==> config.mk <==
export PLATFORM = asap7
export DESIGN_NAME = vx_vwb_sequencer
export DESIGN_NICKNAME = d
export VERILOG_FILES = /design/src/rtl/vx_vwb_sequencer.sv
export SDC_FILE = /design/constraint.sdc
export NUM_CORES = 1
export LEC_CHECK = 0
export BUFFER_PORTS_ARGS = -buffer_cell BUFx4_ASAP7_75t_R
export CAP_MARGIN = 20
export CORE_UTILIZATION = 50
export CORNER = BC
export DETAILED_ROUTE_END_ITERATION = 10
export PLACE_DENSITY = 0.76
export SLEW_MARGIN = 10
export SYNTH_ARGS = -nofsm -noshare
export SYNTH_HDL_FRONTEND = slang
export SYNTH_SLANG_ARGS = --single-unit
export TNS_END_PERCENT = 5
==> constraint.sdc <==
# times in ps, capacitances in fF
create_clock -name clk -period 240 [get_ports clk]
set_input_delay 48 -clock clk [delete_from_list [all_inputs] [get_ports clk]]
set_output_delay 48 -clock clk [all_outputs]
set_load 1 [all_outputs]
==> src/rtl/vx_vwb_sequencer.sv <==
// Vector writeback sequencer: takes one full-vector result packet and emits it as
// SIMD_WIDTH-wide writeback beats with per-lane masks and sop/eop framing.
module vx_vwb_sequencer #(
  parameter int unsigned SIMD_WIDTH    = 4,
  parameter int unsigned XLEN          = 32,
  parameter int unsigned MAX_VL        = 16,
  parameter int unsigned NR_BITS       = 6,
  parameter int unsigned NW_BITS       = 2,
  parameter int unsigned UUID_WIDTH    = 44,
  parameter int unsigned PC_BITS       = 30,
  parameter int unsigned PERF_CTR_BITS = 44,
  localparam int unsigned NUM_BEATS    = MAX_VL / SIMD_WIDTH,
  localparam int unsigned SIMD_IDX_W   = (NUM_BEATS > 1) ? $clog2(NUM_BEATS) : 1,
  localparam int unsigned VL_WIDTH     = $clog2(MAX_VL + 1)
) (
  input  logic                       clk,
  input  logic                       reset,
  input  logic                       res_valid,
  output logic                       res_ready,
  input  logic [UUID_WIDTH-1:0]      res_uuid,
  input  logic [NW_BITS-1:0]         res_wid,
  input  logic [PC_BITS-1:0]         res_pc,
  input  logic [NR_BITS-1:0]         res_rd,
  input  logic                       res_wb,
  input  logic [VL_WIDTH-1:0]        res_vl,
  input  logic [MAX_VL*XLEN-1:0]     res_data,
  output logic                       wb_valid,
  input  logic                       wb_ready,
  output logic [UUID_WIDTH-1:0]      wb_uuid,
  output logic [NW_BITS-1:0]         wb_wid,
  output logic [PC_BITS-1:0]         wb_pc,
  output logic [NR_BITS-1:0]         wb_rd,
  output logic [SIMD_IDX_W-1:0]      wb_simd_idx,
  output logic [SIMD_WIDTH-1:0]      wb_mask,
  output logic [SIMD_WIDTH*XLEN-1:0] wb_data,
  output logic                       wb_sop,
  output logic                       wb_eop,
  output logic                       busy,
  output logic [PERF_CTR_BITS-1:0]   perf_stalls
);

  typedef enum logic [0:0] {StIdle, StSend} state_e;

  state_e                   state_q;
  logic [UUID_WIDTH-1:0]    uuid_q;
  logic [NW_BITS-1:0]       wid_q;
  logic [PC_BITS-1:0]       pc_q;
  logic [NR_BITS-1:0]       rd_q;
  logic [MAX_VL*XLEN-1:0]   data_q;
  logic [VL_WIDTH-1:0]      vl_q;
  logic [SIMD_IDX_W-1:0]    beat_q;
  logic [PERF_CTR_BITS-1:0] perf_q;

  logic [SIMD_IDX_W:0]      last_beat;
  logic [VL_WIDTH-1:0]      vl_clamped;
  logic                     wb_fire;
  logic                     load;

  assign busy        = (state_q == StSend);
  assign wb_valid    = busy;
  assign wb_uuid     = uuid_q;
  assign wb_wid      = wid_q;
  assign wb_pc       = pc_q;
  assign wb_rd       = rd_q;
  assign wb_simd_idx = beat_q;
  assign perf_stalls = perf_q;
  assign wb_sop      = busy && (beat_q == '0);
  assign wb_eop      = busy && ({1'b0, beat_q} == last_beat);
  assign wb_fire     = busy && wb_ready;
  // Bypass lets the next packet load in the same cycle the current eop drains.
  assign res_ready   = !busy || (wb_ready && wb_eop);
  assign load        = res_valid && res_ready && res_wb;
  assign vl_clamped  = (res_vl > VL_WIDTH'(MAX_VL)) ? VL_WIDTH'(MAX_VL) : res_vl;

  // An empty vector still gets one (fully masked) beat so the scoreboard releases.
  always_comb begin
    int unsigned nb;
    nb = (int'(vl_q) + SIMD_WIDTH - 1) / SIMD_WIDTH;
    if (nb == 0) nb = 1;
    last_beat = (SIMD_IDX_W + 1)'(nb - 1);
  end

  always_comb begin
    logic [VL_WIDTH:0] lane;
    wb_mask = '0;
    wb_data = '0;
    lane    = '0;
    for (int j = 0; j < SIMD_WIDTH; j++) begin
      lane       = (VL_WIDTH + 1)'(int'(beat_q) * SIMD_WIDTH + j);
      wb_mask[j] = busy && (lane < {1'b0, vl_q});
      wb_data[j*XLEN +: XLEN] = data_q[(int'(beat_q) * SIMD_WIDTH + j) * XLEN +: XLEN];
    end
  end

  always_ff @(posedge clk or negedge reset) begin
    if (!reset) begin
      state_q <= StIdle;
      uuid_q  <= '0;
      wid_q   <= '0;
      pc_q    <= '0;
      rd_q    <= '0;
      data_q  <= '0;
      vl_q    <= '0;
      beat_q  <= '0;
      perf_q  <= '0;
    end else begin
      if (busy && !wb_ready) perf_q <= perf_q + PERF_CTR_BITS'(1);
      if (load) begin
        uuid_q  <= res_uuid;
        wid_q   <= res_wid;
        pc_q    <= res_pc;
        rd_q    <= res_rd;
        data_q  <= res_data;
        vl_q    <= vl_clamped;
        beat_q  <= '0;
        state_q <= StSend;
      end else if (wb_fire) begin
        if (wb_eop) begin
          beat_q  <= '0;
          state_q <= StIdle;
        end else begin
          beat_q <= beat_q + SIMD_IDX_W'(1);
        end
      end
    end
  end

endmodule

==> results of run 1 <==
worst max path at each step:
stage                               to  slack [ps]  cells past startpoint
6_report                   wb_data[63]         -94                      7
2_1_floorplan  data_q[295]$_DFFE_PN0P_         0.6                     10
4_1_cts                    wb_data[63]         -89                      7
3_5_place_dp     data_q[1]$_DFFE_PN0P_         -19                      8
5_1_grt                    wb_data[11]        -101                      9
3_3_place_gp   data_q[261]$_DFFE_PN0P_         -18                      8
per-stage QoR:
stage               instance area (µm²)  cells  utilization  setup TNS (ps)
floorplan                           780   7094            -               0
global placement                    874   8021        0.585           -7100
detailed placement                  874   8021        0.585           -7654
CTS                                 919   8400        0.615          -27620
global route                        924   8415        0.618          -34014
finish                              924   8415        0.618          -29271
flip-flops by register name, indices dropped and copies added (netlist names):
register,count
wb_wid,2
wb_simd_idx,2
busy,1
perf_stalls,44
vl_q,5
wb_rd,6
data_q,512
wb_pc,30
wb_uuid,44
layer usage:
metal | vias up | GRT usage | part of all wire | routed length (µm)
M1 | 25900 | - | - | -
M2 | 39500 | 0.387 | 0.28 | 7280
M3 | 8190 | 0.359 | 0.48 | 12700
M4 | 913 | 0.0686 | 0.18 | 4700
M5 | 28 | 0.0707 | 0.065 | 1710
M6 | 6 | 0.000520 | 0.00083 | 22
M7 | - | 0.000633 | 0.00057 | 15
logic make-up (layout without fill, tap and decap cells):
logic type,count (synthesis),count (layout),synth area share
simple gates,3336,3336,0.401
buf+inv,1412,2375,0.118
xor+xnor,25,25,0.00541
other cells,1,646,0.0000582
flops,646,646,0.326
compound gates,1029,1029,0.150
layout make-up:
type / instances / area [µm²] / share of cell area
clock inverters: 10 / 0.831 / 0.000900
repair buffers: 1653 / 176 / 0.190
well taps: 358 / 10.4 / 0.0113
tie cells: 646 / 28.3 / 0.0306
flip-flops and latches: 646 / 245 / 0.265
clock buffers: 59 / 15.8 / 0.0171
inverters: 653 / 28.8 / 0.0311
multi-input cells: 4390 / 419 / 0.453
repair_timing:
action                     4_1_cts  5_1_grt
cloned                           8        6
setup endpoints to repair      738      743
hold endpoints to repair       352        3
gates resized for setup        135       47
hold buffers                   292        3
pin swaps                       29       39
setup buffers                   11        6
critical path, cell delays in order (launching register included):
cell,delay [ps]
DFFASRHQNx1,43
BUFx6f,18
BUFx4f,18
BUFx10,21
NAND2x1,9
OA211x2,33
AO21x1,20
BUFx4,19
power groups by stage:
stage | Clock [mW] | Combinational [mW] | Sequential (mW)
global placement | 0 | 27.8 | 7.52
floorplan | 0 | 22.9 | 7.38
detailed placement | 0 | 28.2 | 7.53
finish | 3.49 | 29.8 | 7.44
CTS | 3.46 | 29.1 | 7.44
global route | 3.57 | 30.7 | 7.53
cells in the final DEF (no fill, tap or decap), drive strengths merged, types with 2 or more instances in the layout:
| master | netlist | layout |
|---|---|---|
| AOI21 | 8 | 8 |
| AO21 | 264 | 264 |
| AND4 | 2 | 2 |
| AOI211 | 4 | 4 |
| OR2 | 8 | 8 |
| AND2 | 19 | 19 |
| BUF | 759 | 1712 |
| AND3 | 609 | 609 |
| OR5 | 3 | 3 |
| OAI21 | 11 | 11 |
| AO221 | 4 | 4 |
| NOR2 | 137 | 137 |
| OR4 | 611 | 611 |
| OA21 | 10 | 10 |
| TIEHI | 1 | 646 |
| NAND2 | 134 | 134 |
| XNOR2 | 25 | 25 |
| OR3 | 1811 | 1811 |
| DFFASRHQN | 646 | 646 |
| OA211 | 725 | 725 |
| INV | 653 | 663 |
==> results by group, run 1 <==
Drt
  • Post-Route WL: 26,400 µm
  • Per-cell routed wire length: 3.13 µm
  • Vias: 74,500
  • Iteration-0 DRC Markers: 2,475
  • DRC violations left: 0
  • Detail Route Antenna Nets: 0
  • DR pass1 iterations: 4
  • Number of vias per cell: 8.86

CTS
  • Clock transition at path regs: 20 ps
  • Clock buffer depth: 3
  • Clock latency on the worst-skew pair: 78 ps
  • Num CTS Buffers: 38
  • Clock Sink Count: 646
  • CTS tree: done
  • Depth of the CTS H-tree: 2
  • Root buffer cell: BUFx8

Layout
  • FILL cells: 7,922
  • P&R area growth vs syn: 22.8%
  • Antenna diode count: 0
  • Share of cells above drive strength 1: 0.317
  • Final Net Count: 8,632

Timing
  • Final setup vio count: 739
  • Final Max Tran Viols: 0
  • Hold_ws: 4.31 ps
  • RSZ-0062 raised after global routing: true
  • PnR worst setup slack: -94.2 ps
  • Highest clock rate: 2990 MHz
  • Slew Limit Headroom: 0.351
  • Worst-margin pin slew: 208 ps
  • Fin crit period: 334 ps
  • Layout Skew: 9.84 ps
  • Final period utilization: 1.39
  • Final Hold Viols: 0

Run
  • Max cap viols: 0

Synthesis
  • Synth cell count leaders: OR3x1, OA211x2, INVx1, DFFASRHQNx1, BUFx2
  • Top post-synthesis cells by area: DFFASRHQNx1, OR3x1, OA211x2
  • Most common cell in the netlist: OR3x1
  • Share of the synthesized area in the top cell type: 0.326
  • Leading area contributor after synthesis: DFFASRHQNx1
  • Share of the yosys chip area belonging to registers: 0.326
  • Mapped cell area: 752 µm²
  • Main synth FF type: DFFASRHQNx1
  • Synth Instances: 6,449
  • Async S/R FF share, synth: 1.00
  • Seq cells post-synth: 646
  • Yosys warns: 1
  • Syn avg cell area: 0.117 µm²
  • Post-synth cell types: 32

Floorplan
  • I/O Pins: 869
  • Core Area: 1490 µm²
  • Site Rows: 143
  • Die Height: 40.8 µm
  • Die width: 40.8 µm
  • Full die area: 1660 µm²
  • Initial Util: 0.503

Critical path
  • Worst reg-to-reg setup slack: -43 ps
  • Crit Path Max Fanout: 33
  • FF-to-FF Start: vl_q[2]$_DFFE_PN0P_
  • Critical Path AT: 286 ps
  • WP data required: 192 ps
  • FF-to-FF path depth: 9
  • Crit. End Element: output pin
  • Worst setup SP type: flop
  • Critical path type: flop to output pin
  • Worst Setup SP: wb_simd_idx[0]$_DFFE_PN0P_
  • R2R Path End: data_q[349]$_DFFE_PN0P_

Hold path
  • Min-Delay Path Depth: 3
  • Worst hold start: res_data[245]
  • Worst Hold Class: input port to flop
  • Hold endpoint: data_q[245]$_DFFE_PN0P_

Power
  • Power share of the sequential group: 0.183
  • Internal: 23.6 mW
  • Switching Power: 17.1 mW
  • Combinational power share: 0.732
  • Clk pwr share: 0.086
  • Power Density: 44,100 nW/µm²
  • Worst vdd ir: 17.4 mV
  • Lkg Pwr: 579 nW
  • Switching Fraction: 0.420
  • Pwr Total: 40.7 mW

Global route
  • Largest net degree at the start of global routing: 101
  • Vias in the first global route: 63,200
  • Aggregate global routing overflow: 0
  • Total track usage: 0.180
  • Global-route wire length before repair: 37,700 µm

Placement
  • RePlAce Congestion: 0.619
  • Pre-CTS WS: -19.1 ps
  • DP Wirelength: 18,900 µm
  • Number of port buffers: 868

Status
  • Status: finished, violations left
  • Failing checks: setup timing
No activity file was read; power rests on OpenSTA's default activity.
==> inputs of run 2 (changes only) <==
Settings changed: PLACE_DENSITY 0.76 to not set, PLACE_DENSITY_LB_ADDON set to 0.1.
==> run 2 against run 1 <==
The flow still finishes with violations (setup timing). Count of clock-buffer cells in the layout is 2 lower. Via count is 0.87% lower. Sequential power about the same. Global-route usage increased by 0.052 points. Highest routed layer unchanged.
==> results by group, run 2 (same netlist as run 1, synthesis figures left out) <==
CTS
  • Clock buffer depth: 3
  • Clock Sink Count: 646
  • CTS tree: done
  • Clock latency on the worst-skew pair: 79 ps
  • Root buffer cell: BUFx8
  • Depth of the CTS H-tree: 2
  • Clock transition at path regs: 17 ps
  • Num CTS Buffers: 39

Power
  • Worst vdd ir: 21.6 mV
  • Clk pwr share: 0.085
  • Combinational power share: 0.728
  • Pwr Total: 39.9 mW
  • Switching Power: 16.9 mW
  • Power share of the sequential group: 0.187
  • Lkg Pwr: 573 nW
  • Internal: 23.0 mW
  • Switching Fraction: 0.424
  • Power Density: 43,400 nW/µm²

Placement
  • RePlAce Congestion: 0.619
  • Number of port buffers: 868
  • DP Cell Count: 8,008
  • DP Wirelength: 19,000 µm
  • Pre-CTS WS: -22.2 ps

Drt
  • Vias: 73,900
  • Number of vias per cell: 8.77
  • Post-Route WL: 26,400 µm
  • Per-cell routed wire length: 3.13 µm
  • Iteration-0 DRC Markers: 2,211
  • Detail Route Antenna Nets: 0
  • DRC violations left: 0
  • DR pass1 iterations: 6

Layout
  • Commonest non-fill, non-tap cell in the layout: OR3x1
  • Final Net Count: 8,644
  • Antenna diode count: 0
  • Register area: 245 µm²
  • Count of non-filler cells in the finished layout: 8,425
  • Max FFs per register: 512
  • FILL cells: 8,307
  • Highest-count cells in the layout ignoring fill and taps: OR3x1, BUFx4, OA211x2
  • P&R area growth vs syn: 22.2%
  • Share of cells above drive strength 1: 0.317
  • Most flop-heavy register: data_q
  • Multi-input gate area: 419 µm²
  • Finished Core Util: 0.615

Hold path
  • Worst Hold Class: input port to flop

Critical path
  • Critical path type: flop to output pin
  • Critical Path AT: 281 ps
  • Crit. End Element: output pin
  • Worst setup SP type: flop
  • Crit Path Max Fanout: 19
  • WP data required: 192 ps

Timing
  • Final Max Tran Viols: 0
  • Fin crit period: 329 ps
  • Final Hold Viols: 0
  • Slew Limit Headroom: 0.297
  • Layout Skew: 8.68 ps
  • RSZ-0062 raised after global routing: true
  • Highest clock rate: 3040 MHz
  • Worst-margin pin slew: 225 ps
  • Final setup vio count: 735
  • Final period utilization: 1.37
  • PnR worst setup slack: -88.6 ps

Status
  • Failing checks: setup timing
  • Status: finished, violations left

Run
  • Max cap viols: 0

Global route
  • Total track usage: 0.181
  • Global-route wire length before repair: 37,700 µm
  • Largest net degree at the start of global routing: 102
  • Vias in the first global route: 62,700
  • Aggregate global routing overflow: 0

Floorplan
  • Full die area: 1660 µm²
  • Site Rows: 143
  • Die Height: 40.8 µm
  • Initial Util: 0.503
  • Core Area: 1490 µm²
  • Die width: 40.8 µm
  • I/O Pins: 869
[run 2: power groups by stage]
stage / registers, mW / logic [mW] / clock network [mW]
floorplan: 7.38 / 22.9 / 0
global placement: 7.53 / 27.7 / 0
detailed placement: 7.54 / 28.0 / 0
CTS: 7.45 / 28.5 / 3.38
global route: 7.53 / 29.9 / 3.49
finish: 7.45 / 29.1 / 3.38
[run 2: repair_timing]
item,in CTS,in global routing
hold buffers,334,1
setup buffers,9,3
pin swaps,9,89
gates cloned,2,0
hold endpoints to repair,363,1
resized for setup,66,33
setup endpoints to repair,734,736
[run 2: area by class of cell]
type / count / area share
tap: 358 / 0.0114
multi-input combinational: 4390 / 0.456
sequential: 646 / 0.267
timing repair buffer: 1664 / 0.187
clock buffer: 57 / 0.0163
inverter: 653 / 0.0313
tie: 646 / 0.0308
clock inverter: 11 / 0.00100
[run 2: critical path, cell delays in order (launching register included)]
cell	delay (ps)
DFFASRHQNx1	48
BUFx6f	23
BUFx12f	18
BUFx6f	21
NAND2x1	9
OA211x2	27
AO21x1	19
BUFx4	20
[run 2: path summary, 6_finish.rpt]
| check | from | end | slack [ps] | depth (start not counted) |
|---|---|---|---|---|
| worst min register to register | perf_stalls[36]$_DFFE_PN0P_ | perf_stalls[36]$_DFFE_PN0P_ | 43 | 1 |
| max in group asynchronous | reset | wb_uuid[36]$_DFFE_PN0P_ | 144 | 3 |
| worst max register to register | busy$_DFFE_PN0P_ | data_q[455]$_DFFE_PN0P_ | -54 | 6 |
| min in group asynchronous | reset | perf_stalls[11]$_DFFE_PN0P_ | 9 | 3 |
| worst min-delay path | res_data[474] | data_q[474]$_DFFE_PN0P_ | 7 | 3 |
| worst max-delay path | wb_simd_idx[0]$_DFFE_PN0P_ | wb_data[35] | -89 | 7 |
[run 2: per-stage QoR]
| step | setup TNS, ps | hold WS [ps] | area [µm²] |
|---|---|---|---|
| 3_3_place_gp | -7835 | 41.6 | 873 |
| 4_1_cts | -26148 | 0.00422 | 917 |
| 2_1_floorplan | 0 | 31.1 | 780 |
| 6_report | -28893 | 6.72 | 919 |
| 3_5_place_dp | -7932 | 42.1 | 873 |
| 5_1_grt | -35476 | 0.146 | 919 |
[run 2: layer usage]
| layer | up-vias | wire length [µm] | track usage |
|---|---|---|---|
| M1 | 25900 | - | - |
| M2 | 39900 | 7850 | 0.394 |
| M3 | 7231 | 12900 | 0.370 |
| M4 | 823 | 4150 | 0.0614 |
| M5 | 22 | 1430 | 0.0584 |
| M6 | 4 | 10 | 0.0000372 |
| M7 | - | 17 | 0.000766 |
==> inputs of run 3 (changes only) <==
Settings changed: CORE_UTILIZATION 50 to 40.
==> run 3 against run 2 <==
The run still ends with setup timing unresolved. First-iteration DRC count shrank 6.7%. Largest power group unchanged. Utilization down 12 points. Critical path type unchanged. Critical path depth is 1 lower. Via count is essentially flat. Sequential cell count stayed put. Sequential power about the same. Worst setup slack improved by 6.3 ps. Non-clock buffer count decreased by 21. Cell count grew 0.30%. Wire length is 8.0% higher. Count of clock-buffer cells in the layout rose by 2.
==> results by group, run 3 (same netlist as run 1, synthesis figures left out) <==
Status
  • Status: finished, violations left
  • Failing checks: setup timing

Run
  • Max cap viols: 0

Layout
  • Count of non-filler cells in the finished layout: 8,450
  • Highest-count cells in the layout ignoring fill and taps: OR3x1, BUFx4, OA211x2
  • Commonest non-fill, non-tap cell in the layout: OR3x1
  • Share of cells above drive strength 1: 0.318
  • Max FFs per register: 512
  • FILL cells: 10,300
  • Finished Core Util: 0.497
  • Final Net Count: 8,625
  • Multi-input gate area: 419 µm²
  • Antenna diode count: 0
  • Most flop-heavy register: data_q
  • Final Cell Area: 930 µm²
  • Register area: 245 µm²
  • P&R area growth vs syn: 23.7%

Timing
  • Hold_ws: 9.95 ps
  • Highest clock rate: 3100 MHz
  • Fin crit period: 322 ps
  • Slew Limit Headroom: 0.402
  • Final Hold Viols: 0
  • Final period utilization: 1.34
  • TNS Setup: -30,561 ps
  • RSZ-0062 raised after global routing: true
  • PnR worst setup slack: -82.4 ps
  • Final Max Tran Viols: 0
  • Layout Skew: 11.1 ps
  • Worst-margin pin slew: 191 ps
  • Final setup vio count: 737

Critical path
  • Worst-path cell chain: BUFx3, BUFx3, BUFx3, BUFx4f, AO21x1, BUFx4
  • FF-to-FF Start: wb_simd_idx[0]$_DFFE_PN0P_
  • Slowest stage cell, crit path: DFFASRHQNx1
  • Crit. End Element: output pin
  • Worst Setup SP: wb_simd_idx[1]$_DFFE_PN0P_
  • R2R Path End: data_q[6]$_DFFE_PN0P_
  • FF-to-FF path depth: 11
  • Worst reg-to-reg setup slack: -52 ps
  • Critical Path AT: 274 ps
  • Critical path type: flop to output pin
  • Crit path largest cell delay: 43 ps
  • Worst setup SP type: flop
  • Critical Path End: wb_data[45]
  • WP data required: 192 ps
  • Most Frequent Cell on Critical Path: BUFx3
  • Crit Path Max Fanout: 31

Drt
  • Detail Route Antenna Nets: 0
  • Per-cell routed wire length: 3.37 µm
  • Iteration-0 DRC Markers: 2,063
  • M4 WL: 3760 µm
  • Vias: 73,800
  • WL M3: 14,000 µm
  • Number of vias per cell: 8.74
  • DRC violations left: 0
  • M2 WL: 9380 µm
  • Post-Route WL: 28,500 µm
  • DR pass1 iterations: 6

CTS
  • CTS tree: done
  • Clock Sink Count: 646
  • Root buffer cell: BUFx16f
  • Clock transition at path regs: 15 ps
  • Clock buffer depth: 3
  • Depth of the CTS H-tree: 2
  • Num CTS Buffers: 41
  • Clock latency on the worst-skew pair: 76 ps

Floorplan
  • Site Rows: 160
  • Die width: 45.4 µm
  • Core Area: 1870 µm²
  • Full die area: 2060 µm²
  • I/O Pins: 869
  • Die Height: 45.4 µm
  • Initial Util: 0.402

Global route
  • Largest net degree at the start of global routing: 88
  • Global-route wire length before repair: 39,700 µm
  • Vias in the first global route: 62,300
  • Total track usage: 0.156
  • Aggregate global routing overflow: 0

Hold path
  • Worst Hold Class: input port to flop
  • Min-Delay Path Depth: 3

Placement
  • Placed Area: 873 µm²
  • Pre-CTS WS: -35.8 ps
  • DP Wirelength: 20,200 µm
  • DP Cell Count: 8,056
  • RePlAce Congestion: 0.603
  • Number of port buffers: 868

Power
  • Power Density: 44,700 nW/µm²
  • Lkg Pwr: 585 nW
  • Pwr Total: 41.5 mW
  • Worst vdd ir: 14.5 mV
run 3: changes by cell type in the layout (fill, tap and decap cells not counted), moves of 18 or more:
cell,delta
BUFx24,+34
BUFx16f,-31
BUFx12f,+19
BUFx4f,+68
BUFx2,-65
BUFx4,-67
BUFx3,+18
run 3: layout make-up:
| type | instances | share of cell area |
|---|---|---|
| clock inverter | 12 | 0.00149 |
| timing repair buffer | 1643 | 0.188 |
| tie | 646 | 0.0304 |
| inverter | 653 | 0.0310 |
| tap | 401 | 0.0126 |
| clock buffer | 59 | 0.0223 |
| sequential | 646 | 0.263 |
| multi-input combinational | 4390 | 0.451 |
run 3: how the worst min path moves through the flow:
stage                     slack (ps)                     endpoint                        start
final                             10      data_q[210]$_DFFE_PN0P_                res_data[210]
after global routing               5      data_q[347]$_DFFE_PN0P_                res_data[347]
after CTS                       0.03        wb_pc[27]$_DFFE_PN0P_                   res_pc[27]
after detailed placement          42  perf_stalls[43]$_DFFE_PN0P_  perf_stalls[43]$_DFFE_PN0P_
after global placement            42  perf_stalls[36]$_DFFE_PN0P_  perf_stalls[36]$_DFFE_PN0P_
after floorplan                   31             busy$_DFFE_PN0P_                        reset
run 3: timing repair:
item | CTS | global route
resized for setup | 120 | 152
endpoints found under the setup margin | 740 | 742
hold buffers | 270 | 0
cloned | 8 | 15
setup buffers | 7 | 25
pin swaps | 20 | 134
endpoints found under the hold margin | 294 | 0
run 3: worst max-delay path, delay by kind of cell (launching register included):
family,cells,cell delay [ps]
AO/OA/AOI/OAI,1,32
buffers and inverters,5,96
flip-flops,1,43
run 3: routing by layer:
metal	share of wire	global-route usage
M2	0.33	0.347
M3	0.49	0.319
M4	0.13	0.0516
M5	0.047	0.0443
M6	0.00021	0
M7	0.00063	0.000858
run 3: report_power, final:
| group | switching (mW) | internal, mW | leakage (nW) | total (mW) |
|---|---|---|---|---|
| clock | 1.71 | 2.61 | 22.1 | 4.32 |
| sequential | 1.02 | 6.42 | 68.5 | 7.44 |
| combinational | 14.6 | 15.1 | 494 | 29.8 |
| total | 17.4 | 24.2 | 585 | 41.5 |
